$ cat src/rtl/k2_fetch_ctrl.sv
// k2_fetch_ctrl: instruction-fetch and execution controller for the K2 core.
// Holds the program memory and serves instruction_data combinationally for the
// core's ProgramAddress. Generates the PC_en advance strobe in three modes:
// free-run (prescaled), single-step (button) or halt.
// The optional breakpoint feature is enabled by defining K2_BREAKPOINT_EN,
// which adds the bp_en / bp_addr ports.
module k2_fetch_ctrl #(
  parameter int ADDR_BITS  = 4,
  parameter int INSTR_BITS = 8,
  parameter int DIV_WIDTH  = 24,
  parameter int DIV_MAX    = 12_499_999
) (
  input  logic                  clk,
  input  logic                  rst_n,   // active-high asynchronous reset
  input  logic                  run_mode,
  input  logic                  step_btn,
  input  logic                  start,
  input  logic                  stop,
  input  logic                  prog_we,
  input  logic [ADDR_BITS-1:0]  prog_addr,
  input  logic [INSTR_BITS-1:0] prog_data,
  input  logic [ADDR_BITS-1:0]  ProgramAddress,
`ifdef K2_BREAKPOINT_EN
  input  logic                  bp_en,
  input  logic [ADDR_BITS-1:0]  bp_addr,
`endif
  output logic [INSTR_BITS-1:0] instruction_data,
  output logic                  PC_en,
  output logic                  halted,
  output logic [1:0]            state
);

  localparam int DEPTH = 1 << ADDR_BITS;
  localparam logic [DIV_WIDTH-1:0] DIV_MAX_V = DIV_WIDTH'(DIV_MAX);

  typedef enum logic [1:0] {
    S_LOAD = 2'b00,
    S_RUN  = 2'b01,
    S_HALT = 2'b10
  } state_t;

  state_t                         r_state;
  state_t                         w_state_next;
  logic [DIV_WIDTH-1:0]           r_presc;
  logic                           r_run_mode;
  logic                           w_mode_change;
  logic                           r_pc_en_d;
  logic                           r_sync1;
  logic                           r_sync2;
  logic                           r_sync3;
  logic                           r_step_pulse;
  logic                           w_selfjmp;
  logic                           w_pc_raw;
  logic                           w_pc_en;
  logic                           w_mem_we;
  logic [DEPTH-1:0][INSTR_BITS-1:0] w_mem;
`ifdef K2_BREAKPOINT_EN
  logic                           w_bp_hit;
  logic                           r_bp_halt;
  logic                           r_skip;
`endif

  // Program memory: one register per word so the whole array clears on reset.
  // Writes are only accepted while the core is stopped in LOAD.
  assign w_mem_we = prog_we && (r_state == S_LOAD);

  genvar gi;
  generate
    for (gi = 0; gi < DEPTH; gi++) begin : g_mem
      logic [INSTR_BITS-1:0] r_word;
      // Store one program word.
      always_ff @(posedge clk or posedge rst_n) begin
        if (rst_n) begin
          r_word <= '0;
        end else if (w_mem_we && (prog_addr == ADDR_BITS'(gi))) begin
          r_word <= prog_data;
        end
      end
      assign w_mem[gi] = r_word;
    end
  endgenerate

  assign instruction_data = w_mem[ProgramAddress];

  // A jump whose target equals its own address parks the core: opcode 10_00,
  // target in the low three bits, only reachable from the lower half.
  assign w_selfjmp = instruction_data[7] && !instruction_data[6] &&
                     (instruction_data[5:4] == 2'b00) && !ProgramAddress[3] &&
                     (instruction_data[2:0] == ProgramAddress[2:0]);

  // Mode input is registered, so a toggle acts one cycle later; the change
  // cycle itself restarts the prescaler.
  assign w_mode_change = (run_mode != r_run_mode);

  // Step button: two-flop synchronizer, edge detect, registered pulse
  // (3 cycles from button edge to PC_en).
  always_ff @(posedge clk or posedge rst_n) begin
    if (rst_n) begin
      r_sync1      <= 1'b0;
      r_sync2      <= 1'b0;
      r_sync3      <= 1'b0;
      r_step_pulse <= 1'b0;
    end else begin
      r_sync1      <= step_btn;
      r_sync2      <= r_sync1;
      r_sync3      <= r_sync2;
      r_step_pulse <= r_sync2 && !r_sync3;
    end
  end

  // FSM state register.
  always_ff @(posedge clk or posedge rst_n) begin
    if (rst_n) begin
      r_state <= S_LOAD;
    end else begin
      r_state <= w_state_next;
    end
  end

  // Next-state and PC_en decode; stop has priority, then self-jump, then advance.
  always_comb begin
    w_state_next = r_state;
    w_pc_raw     = 1'b0;
    w_pc_en      = 1'b0;
`ifdef K2_BREAKPOINT_EN
    w_bp_hit     = 1'b0;
`endif
    case (r_state)
      S_LOAD: begin
        if (start && !stop) begin
          w_state_next = S_RUN;
        end
      end
      S_RUN: begin
        if (stop) begin
          w_state_next = S_LOAD;
        end else if (w_selfjmp) begin
          w_state_next = S_HALT;
        end else begin
          // r_pc_en_d guard keeps the strobe single-cycle even across a mode switch
          w_pc_raw = (r_run_mode ? (r_presc == DIV_MAX_V) : r_step_pulse) && !r_pc_en_d;
`ifdef K2_BREAKPOINT_EN
          w_bp_hit = w_pc_raw && bp_en && (ProgramAddress == bp_addr) && !r_skip;
          if (w_bp_hit) begin
            w_state_next = S_HALT;
          end
          w_pc_en = w_pc_raw && !w_bp_hit;
`else
          w_pc_en = w_pc_raw;
`endif
        end
      end
      S_HALT: begin
        if (stop) begin
          w_state_next = S_LOAD;
        end else if (start) begin
          w_state_next = S_RUN;
        end
      end
      default: begin
        w_state_next = S_LOAD;
      end
    endcase
  end

  // Prescaler counts only while staying in free-run RUN; any entry, exit or
  // mode change restarts it from zero.
  always_ff @(posedge clk or posedge rst_n) begin
    if (rst_n) begin
      r_presc    <= '0;
      r_run_mode <= 1'b0;
      r_pc_en_d  <= 1'b0;
    end else begin
      r_run_mode <= run_mode;
      r_pc_en_d  <= w_pc_en;
      if ((r_state == S_RUN) && (w_state_next == S_RUN) && r_run_mode && !w_mode_change) begin
        r_presc <= (r_presc == DIV_MAX_V) ? '0 : r_presc + 1'b1;
      end else begin
        r_presc <= '0;
      end
    end
  end

`ifdef K2_BREAKPOINT_EN
  // Remember a breakpoint halt; resuming from it lets the first advance through.
  always_ff @(posedge clk or posedge rst_n) begin
    if (rst_n) begin
      r_bp_halt <= 1'b0;
      r_skip    <= 1'b0;
    end else begin
      r_bp_halt <= ((r_state == S_HALT) && (w_state_next == S_HALT)) ? r_bp_halt : w_bp_hit;
      if (stop) begin
        r_skip <= 1'b0;
      end else if ((r_state == S_HALT) && start && r_bp_halt) begin
        r_skip <= 1'b1;
      end else if (w_pc_en) begin
        r_skip <= 1'b0;
      end
    end
  end
`endif

  assign PC_en  = w_pc_en;
  assign halted = (r_state == S_HALT);
  assign state  = r_state;

endmodule

$ cat config.mk
export PLATFORM = ihp-sg13g2
export DESIGN_NAME = k2_fetch_ctrl
export DESIGN_NICKNAME = d
export VERILOG_FILES = /design/src/rtl/k2_fetch_ctrl.sv
export SDC_FILE = /design/constraint.sdc
export NUM_CORES = 1
export LEC_CHECK = 0
export BUFFER_PORTS_ARGS = -buffer_cell sg13g2_buf_1
export CORE_MARGIN = 22
export CORE_UTILIZATION = 40
export CTS_BUF_LIST = sg13g2_buf_8
export DETAILED_ROUTE_END_ITERATION = 8
export SYNTH_ARGS = -nofsm -noshare
export SYNTH_HDL_FRONTEND = slang
export SYNTH_SLANG_ARGS = --single-unit
$ cat constraint.sdc
create_clock -name clk -period 8.95 [get_ports clk]
set_input_delay 0.4475 -clock clk [delete_from_list [all_inputs] [get_ports clk]]
set_output_delay 0.4475 -clock clk [all_outputs]
set_load 0.05 [all_outputs]
==> flow_summary.ini, run 1 <==
[timing]
relSlewSlack = 0.532
fin_crit_sh = 0.321
fmax_mhz = 348
hold_viol_final = 0
maxSlewViolCount = 0
finalSetupViolations = 0
drv_fanout = 1
setup_tns_ns = 0
post-route-min-period_ns = 2.87
fin_skew_ns = 0.00839
tightest_slew_ns = 1.17
rsz0062_at_grt = no
whs_ns = 0.193

[floorplan]
rows = 49
start_util = 0.406
n_tap_cell = 0
dieArea_mm2 = 0.0537
core-area_mm2 = 0.0347
dieHeight_um = 232
top_level_ports = 35
die_w_um = 232

[critical_path]
max_stage_delay_ns = 0.36
worstReg2RegStart = state[0]
reg2reg_depth = 6
crit_cells = 10
worstSetupEndpointType = output port
crit_buf_inv = 4
crit_start = ProgramAddress[0]
crit_chain = buf_1, buf_1, buf_1, mux4_1, mux2_1, nand4_1, nor2_1, and2_2, nor4_2, buf_1
cp_common_cell = buf_1
path_max_fanout = 8
critPathSlowestCell = buf_1
worstSetupPathType = input port to output port
arrival_ns = 2.42
r2r-end = g_mem[8].r_word[1]
r2r_setup_slack_ns = 6.79
startpoint_type = input port
path_delay_family = buffers and inverters
worst_ep_required_time_ns = 8.50

[yosys]
synth_warnings = 1
synth_fp_nets = 585
syn_inst = 562
ys_seq_area_frac = 0.556
synth-seq-cells = 160
avgSynthCellArea_um2 = 25.1
synth_top_area_share = 0.556
yosysUniqueCellTypes = 34
synthTopCellsByArea = dfrbpq_1 (56%), mux2_1 (19%), mux4_1 (8.9%)
syn_area_mm2 = 0.0141
synth_area_leader_cell = dfrbpq_1

[worst_hold_path]
hold_path_end = r_sync2
min_from = r_sync1
worstHoldPathType = register to register
hold_depth = 0

[detailed_routing]
drt-metal2-wl_um = 13400
num_vias = 4616
drt_iter0_drc = 199
post_drt_wl_per_cell_um = 37.7
vias_per_cell = 7.08
ant_nets = 0
wl_um = 24600
dr.pass1.iters = 4
drc = 0
wl_metal3_um = 10700
wl_metal4_um = 484

[grt]
grtUsageTotal = 0.0625
grt_max_degree = 17
grt_pass1_vias = 5046
grt-ovfl-total = 0
grt_pass1_wl_um = 38000
antenna_found_initial = 0

[clock_network]
cts_tree = done
cts_htree_levels = 5
cts_root_buf = buf_8
path_clk_slew_ns = 0.02
cts_hold_buf = 0
post_cts_resized = 0
numCtsBuffers = 49
postCtsSetupBuffers = 0
cts.sinks = 160
insertion_delay_ns = 0.30
cts_buffer_depth = 3

[pwr]
swShare = 0.173
leakagePower_nw = 1310
intPower_w = 0.00167
power.switching_w = 0.000350
p_per_area_mw_per_mm2 = 132
pwr-share-seq = 0.592
p_comb_frac = 0.106
peakVddDrop_mv = 1.29
p_clk_frac = 0.302

[placement]
gp_congestion = 0.482
io_buffers = 34
hpwl_um = 17600

[outcome]
violations = max-fanout violations
outcome = finished, violations left

[final_layout]
area_growth_pct = 8.93
final_layout_size_suffix_gt1_frac = 0.104
fin_nets = 677
n_antenna_cell = 0

[flow_run]
cap_violations = 0
cell families after synthesis:
kind of cell / Yosys count / share of synthesized area
muxes: 177 / 0.275
DFF: 160 / 0.556
and+or+nand+nor: 127 / 0.0903
buffers and inverters: 60 / 0.0442
xor gates and xnor gates: 23 / 0.0237
AOI/OAI and AO/OA: 15 / 0.0106
worst max path at each step:
stage                                    end  slack, ns
after floorplan           g_mem[0].r_word[0]       5.57
after global placement                 PC_en       6.09
after detailed placement               PC_en       6.06
after CTS                              PC_en       6.06
after global routing                   PC_en       5.94
final                                  PC_en       6.08
metal layers:
metal,part of all wire,vias to the layer above,track usage
Metal1,-,2358,-
Metal3,0.44,59,0.0975
Metal4,0.020,0,0.000894
Metal5,0,-,0
Metal2,0.54,2199,0.159
Yosys cell counts:
cell      count
xor2_1       10
inv_2         3
nor3_1        9
nand4_1       7
nor4_2        3
or3_1         1
or2_1         2
nand2b_1     11
a21oi_2       1
and4_1        6
and2_2        1
nand2_1      18
mux2_1      144
nor2_1       21
buf_2         5
nor4_1        5
nand2_2       1
nand3b_1      1
and2_1       13
a21o_1        2
dfrbpq_1    160
nand3_1       7
and3_1        4
buf_4         1
o21ai_1       6
xnor2_1      13
buf_1        39
buf_8         4
buf_16        3
inv_1         5
mux4_1       33
nor2b_1       7
nor3_2       10
a21oi_1       6
flip-flops by register name, summed over array words and instances (netlist names):
| name | cells |
|---|---|
| g_mem.r_word | 128 |
| r_pc_en_d | 1 |
| r_presc | 24 |
| r_run_mode | 1 |
| r_step_pulse | 1 |
| r_sync1 | 1 |
| r_sync2 | 1 |
| r_sync3 | 1 |
| state | 2 |
power groups by stage:
stage / logic (W) / registers (W) / clock network [W]
5_1_grt: 0.000233 / 0.00121 / 0.000650
3_5_place_dp: 0.000215 / 0.00120 / 0
6_report: 0.000214 / 0.00120 / 0.000612
3_3_place_gp: 0.000211 / 0.00120 / 0
4_1_cts: 0.000216 / 0.00120 / 0.000614
2_1_floorplan: 0.000176 / 0.00119 / 0
metrics by stage:
stage / power (W) / util / cells / setup WS (ns) / instance area [um2]
after global routing: 0.00209 / 0.442 / 652 / 5.94 / 15300
after floorplan: 0.00137 / - / 562 / 5.57 / 14100
after detailed placement: 0.00142 / 0.409 / 603 / 6.06 / 14200
after CTS: 0.00203 / 0.442 / 652 / 6.06 / 15300
after global placement: 0.00142 / 0.409 / 603 / 6.09 / 14200
final: 0.00202 / 0.442 / 652 / 6.08 / 15300
worst reg2reg max path, stage by stage (launching register included):
cell      delay (ns)
dfrbpq_1        0.24
nor2_1          0.20
nand2_1         0.13
nor2_1          0.07
nand2_1         0.13
nor3_1          0.92
mux2_1          0.34
placed cells by master, fill, tap and decap left out, drive strengths merged:
cell type / count
nor2: 21
nor2b: 7
or2: 2
and4: 6
nor4: 8
and3: 4
and2: 14
or3: 1
inv: 8
nand4: 7
buf: 142
xnor2: 13
nor3: 19
o21ai: 6
a21o: 2
xor2: 10
nand3: 7
nand3b: 1
dfrbpq: 160
mux2: 144
a21oi: 7
mux4: 33
nand2: 19
nand2b: 11
layout make-up:
type                            instances  area [um2]
Timing Repair Buffer                   93         675
Fill cell                            1943       19300
Multi-Input combinational cell        342        5620
Clock buffer                           49        1160
Inverter                                8        49.0
Sequential cell                       160        7840
No activity file was read; power rests on OpenSTA's default activity.
==> run 2: changes to the inputs <==
- clock period: 8.95 -> 2.75 ns (I/O delays scaled with it)
==> flow_summary.ini, run 2 (synthesis results as in run 1) <==
[timing]
whs_ns = 0.0389
drv_fanout = 1
fin_crit_sh = 0.729
fin_ws_ns = 0.745
finalSetupViolations = 0
tightest_slew_ns = 0.749
setup_tns_ns = 0
post-route-min-period_ns = 2.00
fmax_mhz = 499
relSlewSlack = 0.701
maxSlewViolCount = 0
fin_skew_ns = 0.00522
hold_viol_final = 0
rsz0062_at_grt = no

[grt]
grt_pass1_wl_um = 38900
grt_max_degree = 17
grt-ovfl-total = 0
antenna_found_initial = 0
grt_pass1_vias = 5144
grtUsageTotal = 0.0641

[placement]
io_buffers = 34
hpwl_um = 18300
gp_congestion = 0.482
dp_slack_ns = 0.715

[floorplan]
dieArea_mm2 = 0.0537
start_util = 0.406
top_level_ports = 35
dieHeight_um = 232
n_tap_cell = 0
die_w_um = 232
rows = 49
core-area_mm2 = 0.0347

[clock_network]
numCtsBuffers = 49
cts_root_buf = buf_8
cts_tree = done
insertion_delay_ns = 0.30
cts.sinks = 160
path_clk_slew_ns = 0.02
cts_buffer_depth = 3
cts_htree_levels = 5
post_cts_resized = 0

[critical_path]
crit_buf_inv = 3
worst_ep_required_time_ns = 2.61
crit_chain = buf_1, buf_1, mux2_1, mux4_1, mux2_1, and4_1, and2_2, nor4_2, buf_1
arrival_ns = 1.87
crit_cells = 9
startpoint_type = input port
reg2reg_depth = 6
critPathSlowestCell = buf_1
cp_common_cell = buf_1
path_delay_family = buffers and inverters
worstSetupPathType = input port to output port
worstSetupEndpointType = output port
max_stage_delay_ns = 0.32
path_max_fanout = 8

[final_layout]
area_growth_pct = 9.62
final_cell_mix = dfrbpq_1 (160), mux2_1 (144), buf_1 (97)
regArea_mm2 = 0.00784
largest_register_ffs = 128
layout_commonest_cell = dfrbpq_1
n_antenna_cell = 0
fillers = 1914
largest-register = g_mem.r_word
multi_input_area_mm2 = 0.00562
final_layout_size_suffix_gt1_frac = 0.107
fin_nets = 686

[detailed_routing]
post_drt_wl_per_cell_um = 38.5
drc = 0
dr.pass1.iters = 4
wl_um = 25400
vias_per_cell = 7.22
num_vias = 4770
drt_iter0_drc = 213
ant_nets = 0

[outcome]
outcome = finished, violations left
violations = max-fanout violations

[pwr]
peakVddDrop_mv = 3.58
leakagePower_nw = 1310
pwr-share-seq = 0.592
swShare = 0.174
p_clk_frac = 0.301
totalPowerFinal_w = 0.00659
power.switching_w = 0.00114
p_comb_frac = 0.107
p_per_area_mw_per_mm2 = 427
intPower_w = 0.00545

[worst_hold_path]
hold_depth = 3
worstHoldPathType = input port to register

[flow_run]
cap_violations = 0
==> run 2: area by class of cell <==
type                    instances  share of cell area
repair buffers                102              0.0499
clock buffers                  49              0.0749
flip-flops and latches        160               0.508
inverters                       8             0.00329
multi-input cells             342               0.364
==> run 2: routing by layer <==
layer / wire length, um / vias up / GRT usage / share of wire
Metal3: 10900 / 62 / 0.0998 / 0.43
Metal4: 313 / 0 / 0.000569 / 0.012
Metal1: - / 2384 / - / -
Metal5: 0 / - / 0 / 0
Metal2: 14300 / 2324 / 0.163 / 0.56
==> run 2: power groups by stage <==
| stage | registers [W] | logic [W] | clock network, W |
|---|---|---|---|
| after global placement | 0.00391 | 0.000684 | 0 |
| after global routing | 0.00393 | 0.000756 | 0.00211 |
| final | 0.00390 | 0.000702 | 0.00199 |
| after CTS | 0.00390 | 0.000705 | 0.00200 |
| after detailed placement | 0.00392 | 0.000698 | 0 |
| after floorplan | 0.00386 | 0.000574 | 0 |
==> run 2: path summary, 6_finish.rpt <==
| path | startpoint | endpoint | slack (ns) |
|---|---|---|---|
| worst min register to register | r_sync1 | r_sync2 | 0.20 |
| worst min-delay path | start | state[0] | 0.04 |
| worst max register to register | state[0] | g_mem[6].r_word[0] | 0.93 |
| worst max-delay path | ProgramAddress[2] | PC_en | 0.75 |
| max in group asynchronous | rst_n | r_presc[2] | 1.86 |
| min in group asynchronous | rst_n | r_step_pulse | 0.10 |
==> run 2: what timing repair did <==
action | 4_1_cts | 5_1_grt
endpoints found under the hold margin | 3 | 0
endpoints found under the setup margin | 0 | 0
hold buffers | 3 | 0
setup buffers | 0 | 0
==> run 2: stage by stage <==
step | area (um2) | std cells | util
finish | 15400 | 661 | 0.445
detailed placement | 14200 | 609 | 0.411
CTS | 15400 | 661 | 0.445
global placement | 14200 | 609 | 0.411
global route | 15400 | 661 | 0.445
floorplan | 14100 | 562 | -
==> run 2: worst reg2reg max path, stage by stage (launching register included) <==
cell and delay [ns]:
dfrbpq_1 0.24, nor2_1 0.23, nand2_1 0.14, nor2_1 0.08
nand2_1 0.12, nor2_1 0.60, mux2_1 0.29
==> run 3: changes to the inputs <==
- clock period: 2.75 -> 1.9 ns (I/O delays scaled with it)
==> flow_summary.ini, run 3 (synthesis results as in run 1) <==
[critical_path]
r2r_setup_slack_ns = 0.31
critPathCapture = PC_en
r2r-end = r_presc[20]
worstSetupEndpointType = output port
path_delay_family = simple AND/OR/NAND/NOR gates
arrival_ns = 1.62
max_stage_delay_ns = 0.23
worstReg2RegStart = r_presc[0]
path_max_fanout = 5
worst_ep_required_time_ns = 1.80
critPathSlowestCell = and4_1
startpoint_type = register
crit_cells = 7
worstSetupPathType = register to output port
reg2reg_depth = 6
crit_start = r_presc[0]
cp_common_cell = nor4_2
crit_buf_inv = 1
crit_chain = and4_1, nand2_1, or2_1, nor4_2, a21oi_1, nor4_2, buf_8

[final_layout]
largest_register_ffs = 128
largest-register = g_mem.r_word
final_cell_mix = dfrbpq_1 (160), mux2_1 (144), buf_1 (96)
fin_nets = 710
utilization = 0.455
final_area_mm2 = 0.0158
layout_commonest_cell = dfrbpq_1
n_antenna_cell = 0
area_growth_pct = 12.1
final_layout_size_suffix_gt1_frac = 0.136

[detailed_routing]
num_vias = 4727
dr.pass1.iters = 4
wl_um = 25500
ant_nets = 0
drc = 0
post_drt_wl_per_cell_um = 37.2
drt_iter0_drc = 192
vias_per_cell = 6.90

[floorplan]
start_util = 0.406
core-area_mm2 = 0.0347
top_level_ports = 35
dieHeight_um = 232
rows = 49
n_tap_cell = 0
die_w_um = 232
dieArea_mm2 = 0.0537

[pwr]
peakVddDrop_mv = 5.13
p_per_area_mw_per_mm2 = 608
leakagePower_nw = 1290

[timing]
rsz0062_at_grt = no
setup_tns_ns = 0
tightest_slew_ns = 0.350
relSlewSlack = 0.861
fin_crit_sh = 0.904
drv_fanout = 1
maxSlewViolCount = 0
hold_viol_final = 0
finalSetupViolations = 0
whs_ns = 0.0391
fmax_mhz = 582
post-route-min-period_ns = 1.72
fin_skew_ns = 0.00423

[clock_network]
insertion_delay_ns = 0.30
cts_root_buf = buf_8
cts_buffer_depth = 3
cts_htree_levels = 5
path_clk_slew_ns = 0.03
cts_tree = done
cts.sinks = 160
numCtsBuffers = 49

[grt]
grt-ovfl-total = 0
grt_max_degree = 17
grt_pass1_wl_um = 39000
grtUsageTotal = 0.0641
antenna_found_initial = 0
grt_pass1_vias = 5280

[flow_run]
cap_violations = 0

[placement]
placed_area_mm2 = 0.0145
gp_congestion = 0.482
io_buffers = 34
hpwl_um = 18500

[outcome]
violations = max-fanout violations
outcome = finished, violations left

[worst_hold_path]
worstHoldPathType = input port to register
## run 3: changes by cell type in the layout (fill, tap and decap cells not counted)
| cell | before | now |
|---|---|---|
| buf_4 | 0 | 3 |
| buf_1 | 97 | 96 |
| buf_2 | 2 | 15 |
| buf_8 | 49 | 55 |
| dlygate4sd3_1 | 3 | 6 |
## run 3: repair_timing
action                                 4_1_cts  5_1_grt
hold buffers                                 6        0
gates resized for setup                      0        0
setup endpoints to repair                    0        1
endpoints found under the hold margin        5        0
setup buffers                                0        0
## run 3: where the power goes
part           switching, W  internal [W]
Clock               0.00101       0.00188
Combinational      0.000437      0.000630
Sequential         0.000230       0.00541
Total               0.00168       0.00792
## run 3: worst min-delay path by stage
stage | from | to | slack (ns) | depth (start not counted)
2_1_floorplan | run_mode | r_run_mode | 0.13 | 0
3_3_place_gp | step_btn | r_sync1 | 0.18 | 1
3_5_place_dp | step_btn | r_sync1 | 0.18 | 1
4_1_cts | prog_data[5] | g_mem[13].r_word[5] | 0.02 | 2
5_1_grt | prog_data[5] | g_mem[13].r_word[5] | 0.01 | 2
6_report | prog_data[5] | g_mem[13].r_word[5] | 0.04 | 2
## run 3: final cells by class
class	count	area, um2
multi-input cells	342	5620
fillers	1923	18900
flip-flops and latches	160	7840
repair buffers	126	1120
inverters	8	50.8
clock buffers	49	1160
## run 3: stage by stage
stage               setup slack (ns)  instances  power [W]
global route                 0.00569        685    0.00990
detailed placement             0.149        630    0.00673
finish                         0.183        685    0.00960
floorplan                      0.178        562    0.00642
global placement               0.195        630    0.00670
CTS                            0.107        685    0.00962
## run 3: layer usage
layer	up-vias	GRT usage	wire length, um
Metal5	-	0	0
Metal4	0	0.00195	520
Metal3	68	0.0987	10800
Metal2	2233	0.163	14100
Metal1	2426	-	-
